### src/rtl/data_mem_arbiter_if.sv
// data_mem_arbiter_if: one master's request/response channel into data_mem_arbiter
//   req/write/lock/addr/wdata : master -> arbiter request
//   gnt                       : arbiter -> master, access accepted this cycle
//   rvalid/rdata              : arbiter -> master, registered read response
interface data_mem_arbiter_if #(
  parameter int ADDR_W = 32,
  parameter int DATA_W = 32
);
  logic req, write, lock, gnt, rvalid;
  logic [ADDR_W-1:0] addr;
  logic [DATA_W-1:0] wdata, rdata;
  modport master (output req, write, lock, addr, wdata, input gnt, rvalid, rdata);
  modport slave (input req, write, lock, addr, wdata, output gnt, rvalid, rdata);
endinterface

### src/rtl/data_mem_arbiter.sv
// data_mem_arbiter: two-master arbiter (round-robin or fixed, lockable bursts) in front of data_memory
//   clk, reset     : clock, async active-high reset
//   m0, m1         : master channels (m0 = pipeline MEM stage, m1 = DMA/debug)
//   cpu_stall      : m0 requesting but not granted
//   mem_*          : single-port memory bus, combinational read data returned on mem_read_data
module data_mem_arbiter #(
  parameter int ADDR_W = 32,
  parameter int DATA_W = 32,
  parameter int FIXED_PRIO = 0,
  parameter int MAX_LOCK = 4
) (
  input  logic              clk,
  input  logic              reset,
  data_mem_arbiter_if.slave m0,
  data_mem_arbiter_if.slave m1,
  output logic              cpu_stall,
  output logic              mem_write,
  output logic [ADDR_W-1:0] mem_address,
  output logic [DATA_W-1:0] mem_write_data,
  input  logic [DATA_W-1:0] mem_read_data
);
  localparam int CW = $clog2(MAX_LOCK + 1);
  logic rr_ptr, owner_valid, owner, rvalid0, rvalid1;
  logic [CW-1:0] lock_cnt;
  logic [DATA_W-1:0] rdata0, rdata1;
  logic any_req, owner_req, other_req, cap, own_win, sel, wr, lk, rd0, rd1;
  always_comb begin
    any_req = m0.req | m1.req;
    owner_req = owner ? m1.req : m0.req;
    other_req = owner ? m0.req : m1.req;
    cap = (lock_cnt == CW'(MAX_LOCK)) && other_req;
    own_win = owner_valid && owner_req && !cap;
    // a capped owner that still requests must yield, regardless of priority mode
    sel = own_win ? owner :
          (owner_valid && owner_req) ? ~owner :
          (m0.req && m1.req) ? ((FIXED_PRIO != 0) ? 1'b0 : rr_ptr) : m1.req;
    wr = sel ? m1.write : m0.write;
    lk = sel ? m1.lock : m0.lock;
    rd0 = any_req && !sel && !wr;
    rd1 = any_req && sel && !wr;
  end
  assign m0.gnt = any_req & ~sel;
  assign m1.gnt = any_req & sel;
  assign m0.rvalid = rvalid0;
  assign m1.rvalid = rvalid1;
  assign m0.rdata = rdata0;
  assign m1.rdata = rdata1;
  assign cpu_stall = m0.req & ~m0.gnt;
  assign mem_write = any_req & wr & ~reset;
  assign mem_address = any_req ? (sel ? m1.addr : m0.addr) : '0;
  assign mem_write_data = any_req ? (sel ? m1.wdata : m0.wdata) : '0;
  always_ff @(posedge clk or posedge reset) begin
    if (reset) begin
      rr_ptr <= 1'b0;
      owner_valid <= 1'b0;
      owner <= 1'b0;
      lock_cnt <= '0;
      rvalid0 <= 1'b0;
      rvalid1 <= 1'b0;
      rdata0 <= '0;
      rdata1 <= '0;
    end else begin
      rvalid0 <= rd0;
      rvalid1 <= rd1;
      if (rd0) rdata0 <= mem_read_data;
      if (rd1) rdata1 <= mem_read_data;
      if (any_req) begin
        rr_ptr <= ~sel;
        owner_valid <= lk;
        if (lk) owner <= sel;
        // counter saturates so an uncontested burst caps at once when the other master arrives
        lock_cnt <= !lk ? '0 :
                    (owner_valid && owner == sel) ?
                      ((lock_cnt == CW'(MAX_LOCK)) ? lock_cnt : lock_cnt + CW'(1)) : CW'(1);
      end else begin
        owner_valid <= 1'b0;
        lock_cnt <= '0;
      end
    end
  end
endmodule

### src/flat_wrapper.sv
// flat-port wrapper written by rule: the top's interface ports become plain ports
module data_mem_arbiter_flat 
#(
  parameter int ADDR_W = 32,
  parameter int DATA_W = 32,
  parameter int FIXED_PRIO = 0,
  parameter int MAX_LOCK = 4
)
  (clk, reset, cpu_stall, mem_write, mem_address, mem_write_data, mem_read_data, m0_req, m0_write, m0_lock, m0_addr, m0_wdata, m0_gnt, m0_rvalid, m0_rdata, m1_req, m1_write, m1_lock, m1_addr, m1_wdata, m1_gnt, m1_rvalid, m1_rdata);
  data_mem_arbiter_if #(.ADDR_W(ADDR_W), .DATA_W(DATA_W)) m0_i ();
  data_mem_arbiter_if #(.ADDR_W(ADDR_W), .DATA_W(DATA_W)) m1_i ();
  input  logic clk;
  input  logic reset;
  output logic cpu_stall;
  output logic mem_write;
  output logic [ADDR_W-1:0] mem_address;
  output logic [DATA_W-1:0] mem_write_data;
  input  logic [DATA_W-1:0] mem_read_data;
  input wire logic [$bits(m0_i.req)-1:0] m0_req;
  input wire logic [$bits(m0_i.write)-1:0] m0_write;
  input wire logic [$bits(m0_i.lock)-1:0] m0_lock;
  input wire logic [$bits(m0_i.addr)-1:0] m0_addr;
  input wire logic [$bits(m0_i.wdata)-1:0] m0_wdata;
  output wire logic [$bits(m0_i.gnt)-1:0] m0_gnt;
  output wire logic [$bits(m0_i.rvalid)-1:0] m0_rvalid;
  output wire logic [$bits(m0_i.rdata)-1:0] m0_rdata;
  input wire logic [$bits(m1_i.req)-1:0] m1_req;
  input wire logic [$bits(m1_i.write)-1:0] m1_write;
  input wire logic [$bits(m1_i.lock)-1:0] m1_lock;
  input wire logic [$bits(m1_i.addr)-1:0] m1_addr;
  input wire logic [$bits(m1_i.wdata)-1:0] m1_wdata;
  output wire logic [$bits(m1_i.gnt)-1:0] m1_gnt;
  output wire logic [$bits(m1_i.rvalid)-1:0] m1_rvalid;
  output wire logic [$bits(m1_i.rdata)-1:0] m1_rdata;
  assign m0_i.req = m0_req;
  assign m0_i.write = m0_write;
  assign m0_i.lock = m0_lock;
  assign m0_i.addr = m0_addr;
  assign m0_i.wdata = m0_wdata;
  assign m0_gnt = m0_i.gnt;
  assign m0_rvalid = m0_i.rvalid;
  assign m0_rdata = m0_i.rdata;
  assign m1_i.req = m1_req;
  assign m1_i.write = m1_write;
  assign m1_i.lock = m1_lock;
  assign m1_i.addr = m1_addr;
  assign m1_i.wdata = m1_wdata;
  assign m1_gnt = m1_i.gnt;
  assign m1_rvalid = m1_i.rvalid;
  assign m1_rdata = m1_i.rdata;
  data_mem_arbiter #(.ADDR_W(ADDR_W), .DATA_W(DATA_W), .FIXED_PRIO(FIXED_PRIO), .MAX_LOCK(MAX_LOCK)) u_core (.clk(clk), .reset(reset), .m0(m0_i), .m1(m1_i), .cpu_stall(cpu_stall), .mem_write(mem_write), .mem_address(mem_address), .mem_write_data(mem_write_data), .mem_read_data(mem_read_data));
endmodule
### config.mk
export PLATFORM = ihp-sg13g2
export DESIGN_NAME = data_mem_arbiter_flat
export DESIGN_NICKNAME = d
export VERILOG_FILES = /design/src/rtl/data_mem_arbiter_if.sv /design/src/rtl/data_mem_arbiter.sv /design/src/flat_wrapper.sv
export SDC_FILE = /design/constraint.sdc
export NUM_CORES = 1
export LEC_CHECK = 0
export BUFFER_PORTS_ARGS = -buffer_cell sg13g2_buf_2
export CAP_MARGIN = 20
export CORE_UTILIZATION = 40
export CTS_BUF_LIST = sg13g2_buf_8
export DETAILED_ROUTE_END_ITERATION = 12
export PLACE_DENSITY = 0.74
export SYNTH_ARGS = -nofsm -noshare
export SYNTH_HDL_FRONTEND = slang
export SYNTH_SLANG_ARGS = --single-unit
### constraint.sdc
create_clock -name clk -period 2 [get_ports clk]
set_input_delay 0 -clock clk [delete_from_list [all_inputs] [get_ports clk]]
set_output_delay 0 -clock clk [all_outputs]
set_load 0.02 [all_outputs]
==> results.md, run 1 <==
- Relative slew slack: roughly nine tenths
- DR iter-0 viols: 208
- I/O Pins: 302
- Worst setup path startpoint: u_core.lock_cnt[1]
- Port bufs: approximately 300
- Cells after Synth: around 330
- Synth area leader: dfrbpq_1
- Tightest Pin Transition: between 0.2 and 0.25 ns
- Commonest non-fill, non-tap cells in the layout: buf_2, inv_1, dfrbpq_1
- Die ar.: 0.02616 mm²
- Hold Fails Final Rpt: 0
- CP Capture Type: output port
- Cell Rows: 33
- Lkg Pwr: between 0.4 and 0.5 µW
- Largest cells by area after synthesis: dfrbpq_1, mux2_1, a22oi_1, inv_1, buf_8
- Cell area after layout: ~0.010 mm²
- Final min period: ~1.9 ns
- First-pass GRT wire length: between 30000 and 40000 µm
- Share of post-route cells with drive strength above 1: 45.48%
- Max-fanout violation count: 1
- Outcome: complete, but fails checks
- Final slew viol count: 0
- Yosys top cell area share: 54.92%
- TNS Setup: 0 ns
- DIE WIDTH: ~160 µm
- Post-Place Cell Area: roughly 0.0093 mm²
- Final period util: approximately 93%
- Chip Height: around 160 µm
- Worst Skew: approximately 0.0026 ns
- Hold wc startpoint: m1_req
- CTS Buf Count: 17
- Clock transition at the registers of the reported paths: roughly 0.030 ns
- Mux share of post-synthesis cell area: between 15 and 20%
- Fmax: around 540 MHz
- Largest net degree at the start of global routing: 17
- Tot GR Track Use: a little under an eighth
- Final setup viols: 0
- Vias per cell: 5.389
- Failing checks: max-fanout violations
- Worst hold path class: in2reg
- Final cell count without fillers: just over 700
- Drt first pass iters: 4
- DRC viols: 0
- N_taps: 0
- Setup CP Type: reg2out
- Core Area: roughly 0.016 mm²
- CP required: 2.00 ns
- Number of clock sinks: 72
- Final WL: between 20000 and 25000 µm
- # fillers: 723
- Worst setup SP type: register
- R2r startpoint: u_core.lock_cnt[0]
- Synth Cell Area: roughly 0.0064 mm²
- Average cell area after synthesis: just under 20 µm²
- FF/Latch Area: approximately 0.0035 mm²
- Simple-gate portion of the synthesized area: approximately 2.7%
- Initial core utilization: roughly two fifths
- Synth Warn #: 1
- Post-DP HPWL: 18780 µm
- Multi-input logic area: around 0.0022 mm²
- Xor/xnor share of the synthesized area: less than 1%
- WL/cell: about 32 µm
- H-tree levels: 4
- Seq/Total Area, Yosys: a little over half
- Final ANT Viol Nets: 0
- Total of max-cap violations: 0
- Distinct cells, synth: 22
- Layout area overhead: 60.32%
- Max clock buf depth: 2
- Nets@finish: roughly 880
- Fin util: between 60 and 70%
- Placed Cells: 658
- Via count: 3875
- Max FO, Critical Path: 8
- Overflow after GRT: 0
- Main combinational cell family by area after synthesis: multiplexers
- Synth Register Bits: around 70
- Unrepaired setup endpoints after global routing: no
- CP arrival: between 1.5 and 2 ns
- Vias in the first global route: 4154
- Most common cell after layout, fill and taps aside: buf_2
- Max VDD drop: ~8.9 mV
- Complex-gate fraction of the synthesized area: ~13%
- ANT cells: 0
- Pwr Density: between 400 and 500 mW/mm²
- Worst-skew pair later-pin latency: 0.22 ns
- Placer congestion estimate: about 0.73
- Synthesized Nets: roughly 500
- Clk root buf: buf_8
- Initial antenna violation count: 0
- TritonCTS clock tree: built
==> report_power, final <==
group	switching, µW	internal (µW)
registers	131	2370
logic	733	651
clock network	389	629
total	1250	3650
==> worst paths after layout <==
check | endpoint | cells after the start | slack, ns
min in group asynchronous | u_core.m0.rdata[31] | 2 | 0.15
worst max-delay path | mem_address[12] | 10 | 0.14
worst max register to register | u_core.m1.rdata[25] | 9 | 0.35
max in group asynchronous | u_core.m1.rdata[15] | 4 | 1.32
worst min-delay path | u_core.lock_cnt[0] | 3 | 0.01
worst min register to register | u_core.m0.rdata[16] | 1 | 0.32
==> timing repair <==
| action | CTS | global route |
|---|---|---|
| setup endpoints to repair | 0 | 41 |
| setup buffers | 0 | 2 |
| gates resized for setup | 0 | 1 |
| hold buffers | 34 | 0 |
| endpoints found under the hold margin | 65 | 0 |
==> logic make-up (layout without fill, tap and decap cells) <==
kind of cell	count (synthesis)	in the layout
mux	64	64
xor+xnor	2	2
buf+inv	95	481
simple gates	20	20
flops	72	72
compound gates	80	80
==> registers in the layout (all words and copies together), names as in the netlist <==
register,cells
u_core.m1.rvalid,1
u_core.owner_valid,1
u_core.m1.rdata,32
u_core.owner,1
u_core.m0.rdata,32
u_core.lock_cnt,3
u_core.m0.rvalid,1
u_core.rr_ptr,1
==> final cells by class <==
type / instances / share of cell area [%]
clock buffers: 17 / 3.893
clock inverters: 8 / 0.4228
inverters: 70 / 3.699
multi-input cells: 166 / 21.63
flip-flops and latches: 72 / 34.24
repair buffers: 386 / 36.11
==> cells in the mapped netlist, drive strengths merged <==
cell type and instances:
mux2 64, nor2 3, a21o 3, a22oi 65, buf 25, nand2 4, nand2b 3, nor3 3
and2 2, xnor2 1, a221oi 2, inv 70, o21ai 6, xor2 1, nor2b 2, a21oi 4
dfrbpq 72, nand3 3
==> through the flow <==
| step | power [µW] | hold slack, ns | worst slack [ns] |
|---|---|---|---|
| after CTS | 4899 | 0.004399 | 0.1215 |
| final | 4902 | 0.01124 | 0.1378 |
| after floorplan | 3195 | 0.05809 | 0.5377 |
| after global placement | 3801 | 0.1984 | 0.4218 |
| after detailed placement | 3833 | 0.1999 | 0.3491 |
| after global routing | 5093 | 0.01741 | 0.004594 |
==> critical path, cell delays in order, from the launching register on <==
cell,delay (ns)
dfrbpq_1,0.20
nand2b_1,0.15
o21ai_1,0.14
a21o_1,0.22
buf_1,0.17
buf_1,0.15
buf_1,0.19
buf_2,0.17
a22oi_1,0.09
inv_1,0.06
buf_2,0.11
==> layer usage <==
metal / wire, µm / part of all wire (%) / global-route usage [%] / vias to the layer above
Metal5: 0 / 0 / 0 / -
Metal4: 916 / 4.0 / 0.1563 / 0
Metal3: 11400 / 50 / 19.94 / 124
Metal2: 10670 / 46 / 27.13 / 1773
Metal1: - / - / - / 1978
(Power assumes the default switching activity.)
==> run 2, diff against run 1 <==
--- a/config.mk
+++ b/config.mk
@@ -10,6 +10,7 @@
 export CORE_UTILIZATION = 40
 export CTS_BUF_LIST = sg13g2_buf_8
 export DETAILED_ROUTE_END_ITERATION = 12
+export GPL_TIMING_DRIVEN = 0
 export PLACE_DENSITY = 0.74
 export SYNTH_ARGS = -nofsm -noshare
 export SYNTH_HDL_FRONTEND = slang
==> run 2 against run 1 <==
  * The run still ends with max-fanout violations unresolved
  * Critical path depth grew 3
  * Combinational power up 3%
  * Die area unchanged
  * Sequential power barely moved
  * Sequential share of layout area decreased by 0.39 points
  * Register-to-register slack lost 0.18 ns
  * Core utilization grew 0.75 points
  * Design area up 1.1%
  * Largest power group unchanged
  * Via count rose by 2.5%
  * Count of clock-buffer cells in the layout did not move
  * First-iteration DRC count is 0.48% higher
  * Fmax rose by 0.71%
==> results.md, run 2 (synthesis gave the netlist of run 1 again) <==
- Port bufs: 301 (unchanged)
- Post-cts sizing count: 0 (unchanged)
- ANT cells: 0 (unchanged)
- CP arrival: 1.85 ns (was 1.86 ns)
- DIE WIDTH: 161.7 µm (unchanged)
- Register-to-register setup slack: 0.17 ns (was 0.35 ns)
- I/O Pins: 302 (unchanged)
- Initial antenna violation count: 0 (unchanged)
- Post-Place Cell Area: 0.009395 mm² (was 0.009282 mm²)
- CP required: 2.00 ns (about the same)
- Max-fanout violation count: 1 (unchanged)
- Most common cell after layout, fill and taps aside: buf_2 (unchanged)
- Core Area: 0.01575 mm² (unchanged)
- Hold Fails Final Rpt: 0 (unchanged)
- Worst Skew: 0.005759 ns (was 0.002620 ns)
- Final period util: 92.46% (was 93.11%)
- Drt first pass iters: 5 (was 4)
- Clock transition at the registers of the reported paths: 0.03 ns (about the same)
- TNS Setup: 0 ns (unchanged)
- Metal2 wire length: 10720 µm (was 10670 µm)
- Reg2reg path depth: 10 (was 9)
- Initial core utilization: 40.80% (unchanged)
- DR iter-0 viols: 209 (was 208)
- Tot GR Track Use: 11.60% (was 11.61%)
- Placer congestion estimate: 0.7314 (was 0.7294)
- Worst stage delay on the critical path: 0.17 ns (was 0.22 ns)
- Sequential power share: 50.4% (was 51.0%)
- FF/Latch Area: 0.003527 mm² (unchanged)
- Worst-skew pair later-pin latency: 0.22 ns (about the same)
- Total of max-cap violations: 0 (unchanged)
- Max VDD drop: 6.524 mV (was 8.871 mV)
- Worst setup path startpoint: u_core.lock_cnt[0] (was u_core.lock_cnt[1])
- # fillers: 741 (was 723)
- Final setup viols: 0 (unchanged)
- Outcome: complete, but fails checks (unchanged)
- Worst path cell trace: buf_4, buf_1, nor2_1, a21oi_1, a21o_1, buf_2, buf_2, buf_1, buf_2, buf_1, a22oi_1, inv_1, buf_2 (was nand2b_1, o21ai_1, a21o_1, buf_1, buf_1, buf_1, buf_2, a22oi_1, inv_1, buf_2)
- Lkg Pwr: 0.4307 µW (was 0.4395 µW)
- Commonest non-fill, non-tap cells in the layout: buf_2, inv_1, dfrbpq_1 (unchanged)
- Final WL: 23130 µm (was 22980 µm)
- Largest net degree at the start of global routing: 17 (unchanged)
- Switching pwr: 1270 µW (was 1253 µW)
- TritonCTS clock tree: built (unchanged)
- Clk root buf: buf_8 (unchanged)
- Relative slew slack: 89.85% (was 90.71%)
- Slowest cell on crit path: dfrbpq_1 (was a21o_1)
- Cell Rows: 33 (unchanged)
- Final ANT Viol Nets: 0 (unchanged)
- CTS Buf Count: 17 (unchanged)
- Clk network pwr share: 20.8% (about the same)
- Internal power: 3662 µW (was 3648 µW)
- R2r startpoint: u_core.lock_cnt[0] (unchanged)
- N_taps: 0 (unchanged)
- CP Capture Type: output port (unchanged)
- CP most frequent cell: buf_2 (was buf_1)
- Chip Height: 161.7 µm (unchanged)
- Vias per cell: 5.455 (was 5.389)
- Pwr Density: 473.4 mW/mm² (was 475.9 mW/mm²)
- Post-CTS Hold Fix Bufs: 35 (was 34)
- Setup CP Type: reg2out (unchanged)
- Nets@finish: 890 (was 881)
- Vias in the first global route: 4281 (was 4154)
- Reg2Reg Capture Point: u_core.owner (was u_core.m1.rdata[25])
- H-tree levels: 4 (unchanged)
- Die ar.: 0.02616 mm² (unchanged)
- DR WL Metal3: 11610 µm (was 11400 µm)
- Setup crit end: mem_address[19] (was mem_address[12])
- Max FO, Critical Path: 8 (unchanged)
- Final min period: 1.849 ns (was 1.862 ns)
- Overflow after GRT: 0 (unchanged)
- Via count: 3971 (was 3875)
- Unrepaired setup endpoints after global routing: no (unchanged)
- Comb power frac: 28.8% (was 28.2%)
- Max clock buf depth: 2 (unchanged)
- Setup Fix Bufs, Post-CTS: 0 (unchanged)
- Sw Ratio: 25.75% (was 25.57%)
- Multi-input logic area: 0.002228 mm² (unchanged)
- WL/cell: 31.78 µm (was 31.97 µm)
- Worst setup SP type: register (unchanged)
- Worst hold path class: in2reg (unchanged)
- First-pass GRT wire length: 33050 µm (was 32930 µm)
- Number of clock sinks: 72 (unchanged)
- WL Metal4: 766 µm (was 916 µm)
- Tightest Pin Transition: 0.2546 ns (was 0.2330 ns)
- Fmax: 540.8 MHz (was 537.0 MHz)
- Share of post-route cells with drive strength above 1: 45.88% (was 45.48%)
- Layout area overhead: 62.16% (was 60.32%)
- Cell area after layout: 0.01042 mm² (was 0.01030 mm²)
- Fin util: 66.16% (was 65.41%)
- DRC viols: 0 (unchanged)
- Post-DP HPWL: 18950 µm (was 18780 µm)
- Final slew viol count: 0 (unchanged)
- Failing checks: max-fanout violations (unchanged)
[run 2: cell types whose count changed in the layout (fill, tap and decap cells not counted)]
cell / previous run / this run
buf_1: 43 / 44
dlygate4sd3_1: 34 / 35
buf_8: 20 / 21
buf_2: 305 / 308
buf_4: 1 / 4
[run 2: through the flow]
stage / hold slack, ns / setup slack, ns / cells / power [µW]
after floorplan: 0.05809 / 0.5377 / 333 / 3195
after global placement: 0.1874 / 0.07575 / 634 / 3802
after detailed placement: 0.1941 / 0.2415 / 667 / 3857
after CTS: 0.04634 / 0.1618 / 727 / 4932
after global routing: 0.06060 / 0.003288 / 728 / 5116
final: 0.04780 / 0.1509 / 728 / 4933
[run 2: worst max-delay path: cells and delay by family, from the launching register on]
family	cells	cell delay, ns
flip-flops	1	0.17
AND/OR/NAND/NOR	1	0.06
buffers and inverters	9	1.06
AO/OA/AOI/OAI	3	0.34
[run 2: power by group through the flow]
stage	Combinational (µW)	Clock [µW]	Sequential (µW)
after floorplan	530	0	2660
after global placement	1310	0	2490
after detailed placement	1360	0	2500
after CTS	1420	1030	2480
after global routing	1510	1090	2510
final	1420	1020	2490
[run 2: final cells by class]
type / count / share of cell area, %
Sequential cell: 72 / 33.86
Timing Repair Buffer: 370 / 34.06
Inverter: 70 / 3.657
Buffer: 25 / 2.769
Multi-Input combinational cell: 166 / 21.39
Clock buffer: 17 / 3.849
Clock inverter: 8 / 0.4180
[run 2: worst min path at each step]
stage	startpoint	endpoint	slack, ns	cells past startpoint
3_3_place_gp	reset	mem_write	0.19	3
6_report	m0_lock	u_core.owner_valid	0.05	3
4_1_cts	m0_lock	u_core.owner_valid	0.05	3
3_5_place_dp	reset	mem_write	0.19	3
2_1_floorplan	reset	mem_write	0.06	1
5_1_grt	m0_lock	u_core.owner_valid	0.06	3
[run 2: routing by layer]
metal   part of all wire (%)  global-route usage (%)  vias to the layer above
Metal4                   3.3                  0.5210                        4
Metal1                     -                       -                     1996
Metal2                    46                   26.02                     1847
Metal3                    50                   20.47                      124
Metal5                  0.16                       0                        -
==> run 3, diff against run 2 <==
--- a/config.mk
+++ b/config.mk
@@ -5,13 +5,14 @@
 export SDC_FILE = /design/constraint.sdc
 export NUM_CORES = 1
 export LEC_CHECK = 0
+export ABC_AREA = 1
 export BUFFER_PORTS_ARGS = -buffer_cell sg13g2_buf_2
 export CAP_MARGIN = 20
 export CORE_UTILIZATION = 40
 export CTS_BUF_LIST = sg13g2_buf_8
 export DETAILED_ROUTE_END_ITERATION = 12
 export GPL_TIMING_DRIVEN = 0
-export PLACE_DENSITY = 0.74
+export PLACE_DENSITY = 0.73
 export SYNTH_ARGS = -nofsm -noshare
 export SYNTH_HDL_FRONTEND = slang
 export SYNTH_SLANG_ARGS = --single-unit
==> run 3 against run 2 <==
  * The flow still finishes with violations (max-fanout violations)
  * Sequential power is 6% lower
  * Worst hold slack worse by 0.034 ns
  * Largest cell class unchanged
  * Largest power group unchanged
  * Clock power hardly changed
  * Non-clock buffer count is 7 higher
  * Fmax is 6.9% higher
  * Via count is 17% higher
  * Sequential share of layout area is 1.4 points lower
  * Synthesized cell count is 50% higher
  * First-iteration DRC count is 9.6% higher
  * Highest routed layer unchanged
  * Clock skew is 0.0010 ns lower
  * Setup slack better by 0.12 ns
==> results.md, run 3 <==
- Via count: 4662 (was 3971)
- CP arrival: 1.73 ns (was 1.85 ns)
- Average cell area after synthesis: 13.80 µm² (was 19.29 µm²)
- Largest net degree at the start of global routing: 17 (unchanged)
- Clk root buf: buf_8 (unchanged)
- Worst path cell trace: nor2_2, nand3_1, nand2_1, nand2_2, a21oi_2, buf_2, buf_1, buf_2, buf_1, nand2_1, o21ai_1, buf_2 (was buf_4, buf_1, nor2_1, a21oi_1, a21o_1, buf_2, buf_2, buf_1, buf_2, buf_1, a22oi_1, inv_1, buf_2)
- Die ar.: 0.02759 mm² (was 0.02616 mm²)
- Total of max-cap violations: 0 (unchanged)
- Final WL: 24520 µm (was 23130 µm)
- Outcome: complete, but fails checks (unchanged)
- Post-CTS Hold Fix Bufs: 33 (was 35)
- First-pass GRT wire length: 36660 µm (was 33050 µm)
- Seq/Total Area, Yosys: 51.31% (was 54.92%)
- ANT cells: 0 (unchanged)
- Commonest non-fill, non-tap cells in the layout: buf_2, inv_1, nand2_1 (was buf_2, inv_1, dfrbpq_1)
- Hold Fails Final Rpt: 0 (unchanged)
- Max clock buf depth: 2 (unchanged)
- Clock transition at the registers of the reported paths: 0.03 ns (about the same)
- TritonCTS clock tree: built (unchanged)
- Synth Register Bits: 72 (unchanged)
- Most common cell after layout, fill and taps aside: buf_2 (unchanged)
- Hold slack: 0.01368 ns (was 0.04780 ns)
- Setup Fix Bufs, Post-CTS: 0 (unchanged)
- TNS Setup: 0 ns (unchanged)
- Synth area leader: dfrbpq_1 (unchanged)
- Share of post-route cells with drive strength above 1: 39.02% (was 45.88%)
- Layout area overhead: 58.25% (was 62.16%)
- Initial core utilization: 40.97% (was 40.80%)
- Post-cts sizing count: 0 (unchanged)
- Max-fanout violation count: 1 (unchanged)
- Initial antenna violation count: 0 (unchanged)
- Yosys top cell area share: 51.31% (was 54.92%)
- CP Capture Type: output port (unchanged)
- Multi-input logic area: 0.002419 mm² (was 0.002228 mm²)
- Port bufs: 301 (unchanged)
- Drt first pass iters: 4 (was 5)
- Synth Warn #: 1 (unchanged)
- FF/Latch Area: 0.003527 mm² (unchanged)
- Top-count cell post-synth: nand2_1 (was dfrbpq_1)
- CP most frequent cell: buf_2 (unchanged)
- Relative slew slack: 88.97% (was 89.85%)
- Vias in the first global route: 4911 (was 4281)
- Family with the most delay on the worst path: buffers and inverters (unchanged)
- Fmax: 577.9 MHz (was 540.8 MHz)
- Synthesized Nets: 666 (was 501)
- Cells after Synth: 498 (was 333)
- Commonest cells post-synth: nand2_1, inv_1, o21ai_1 (was dfrbpq_1, inv_1, a22oi_1)
- Cell Rows: 34 (was 33)
- Worst Skew: 0.004730 ns (was 0.005759 ns)
- Final ANT Viol Nets: 0 (unchanged)
- Final slew viol count: 0 (unchanged)
- Worst hold path class: in2reg (unchanged)
- Tot GR Track Use: 11.87% (was 11.60%)
- Max VDD drop: 10.95 mV (was 6.524 mV)
- Worst-skew pair later-pin latency: 0.22 ns (about the same)
- N_taps: 0 (unchanged)
- Nets@finish: 1059 (was 890)
- CTS Buf Count: 17 (unchanged)
- Chip Height: 166.1 µm (was 161.7 µm)
- H-tree levels: 4 (unchanged)
- Final period util: 86.52% (was 92.46%)
- Tightest Pin Transition: 0.2766 ns (was 0.2546 ns)
- DR iter-0 viols: 229 (was 209)
- Ys flop type: dfrbpq_1 (unchanged)
- Failing checks: max-fanout violations (unchanged)
- Overflow after GRT: 0 (unchanged)
- Worst stage delay on the critical path: 0.19 ns (was 0.17 ns)
- Placer congestion estimate: 0.7089 (was 0.7314)
- Number of clock sinks: 72 (unchanged)
- Distinct cells, synth: 19 (was 22)
- Core Area: 0.01678 mm² (was 0.01575 mm²)
- DRC viols: 0 (unchanged)
- Design Power: 4502 µW (was 4933 µW)
- Worst path bufs/invs: 5 (was 9)
- Unrepaired setup endpoints after global routing: no (unchanged)
- Setup CP Type: reg2out (unchanged)
- WL/cell: 27.33 µm (was 31.78 µm)
- Final setup viols: 0 (unchanged)
- Synth Cell Area: 0.006875 mm² (was 0.006425 mm²)
- # fillers: 850 (was 741)
- Final min period: 1.730 ns (was 1.849 ns)
- I/O Pins: 302 (unchanged)
- Pwr Density: 413.9 mW/mm² (was 473.4 mW/mm²)
- CP required: 2.00 ns (about the same)
- Post-DP HPWL: 20190 µm (was 18950 µm)
- DIE WIDTH: 166.1 µm (was 161.7 µm)
- Max FO, Critical Path: 8 (unchanged)
- Worst setup SP type: register (unchanged)
- Vias per cell: 5.197 (was 5.455)
- Lkg Pwr: 0.4613 µW (was 0.4307 µW)
- Slowest cell on crit path: dfrbpq_1 (unchanged)
- Largest cells by area after synthesis: dfrbpq_1, o21ai_1, nand2_1, inv_1, a21oi_1 (was dfrbpq_1, mux2_1, a22oi_1, inv_1, buf_8)
## run 3: cell count changes in the layout (fill, tap and decap cells not counted), moves of 3 or more
cell	delta
mux2_1	-64
nor3_1	-3
buf_8	+3
nor2_2	+3
a22oi_1	-65
buf_2	+11
a21oi_1	+30
o21ai_1	+91
inv_1	+35
nor2_1	+33
buf_4	-3
nand2_1	+106
## run 3: worst paths after layout
check / from / to / slack [ns] / cells past startpoint
worst min register to register: u_core.m0.rdata[15] / u_core.m0.rdata[15] / 0.29 / 2
max in group asynchronous: reset / u_core.m1.rdata[13] / 1.23 / 5
worst max register to register: u_core.lock_cnt[0] / u_core.m0.rdata[7] / 0.27 / 13
worst min-delay path: m0_lock / u_core.owner / 0.01 / 4
min in group asynchronous: reset / u_core.m1.rdata[31] / 0.17 / 3
worst max-delay path: u_core.lock_cnt[0] / mem_write_data[15] / 0.27 / 12
## run 3: worst register-to-register path: cells and delay by family, from the launching register on
kind	cells	stage delay (ns)
buf+inv	4	0.67
simple gates	7	0.53
flops	1	0.19
compound gates	2	0.19
## run 3: cell type report
cell class / count / area share, %
Inverter: 105 / 5.254
Timing Repair Buffer: 374 / 32.72
Sequential cell: 72 / 32.42
Buffer: 28 / 3.286
Clock buffer: 17 / 3.686
Multi-Input combinational cell: 293 / 22.23
Clock inverter: 8 / 0.4003
## run 3: layer usage
| layer | wire, µm | up-vias | global-route usage, % |
|---|---|---|---|
| Metal1 | - | 2379 | - |
| Metal2 | 12170 | 2159 | 28.77 |
| Metal3 | 11720 | 122 | 19.63 |
| Metal4 | 613 | 2 | 0.1150 |
| Metal5 | 17 | - | 0 |
## run 3: cells by family after synthesis
logic type                after synthesis  synth area share (%)
buffers and inverters                 133                 13.51
DFF                                    72                 51.31
xor gates and xnor gates                1                0.2111
and+or+nand+nor                       159                 17.29
AOI/OAI and AO/OA                     133                 17.68
## run 3: power breakdown
group / internal, µW / switching, µW / total (µW)
sequential: 2250 / 92.2 / 2340
combinational: 480 / 662 / 1140
clock: 629 / 393 / 1020
total: 3350 / 1150 / 4500
## run 3: stage by stage
stage | std cells | area (µm²) | setup slack (ns) | util [%]
finish | 897 | 10880 | 0.2697 | 64.84
CTS | 897 | 10880 | 0.2599 | 64.84
global placement | 799 | 9605 | 0.01114 | 57.24
detailed placement | 839 | 9896 | 0.2960 | 58.97
floorplan | 498 | 6875 | 0.5377 | -
global route | 897 | 10880 | 0.05633 | 64.84
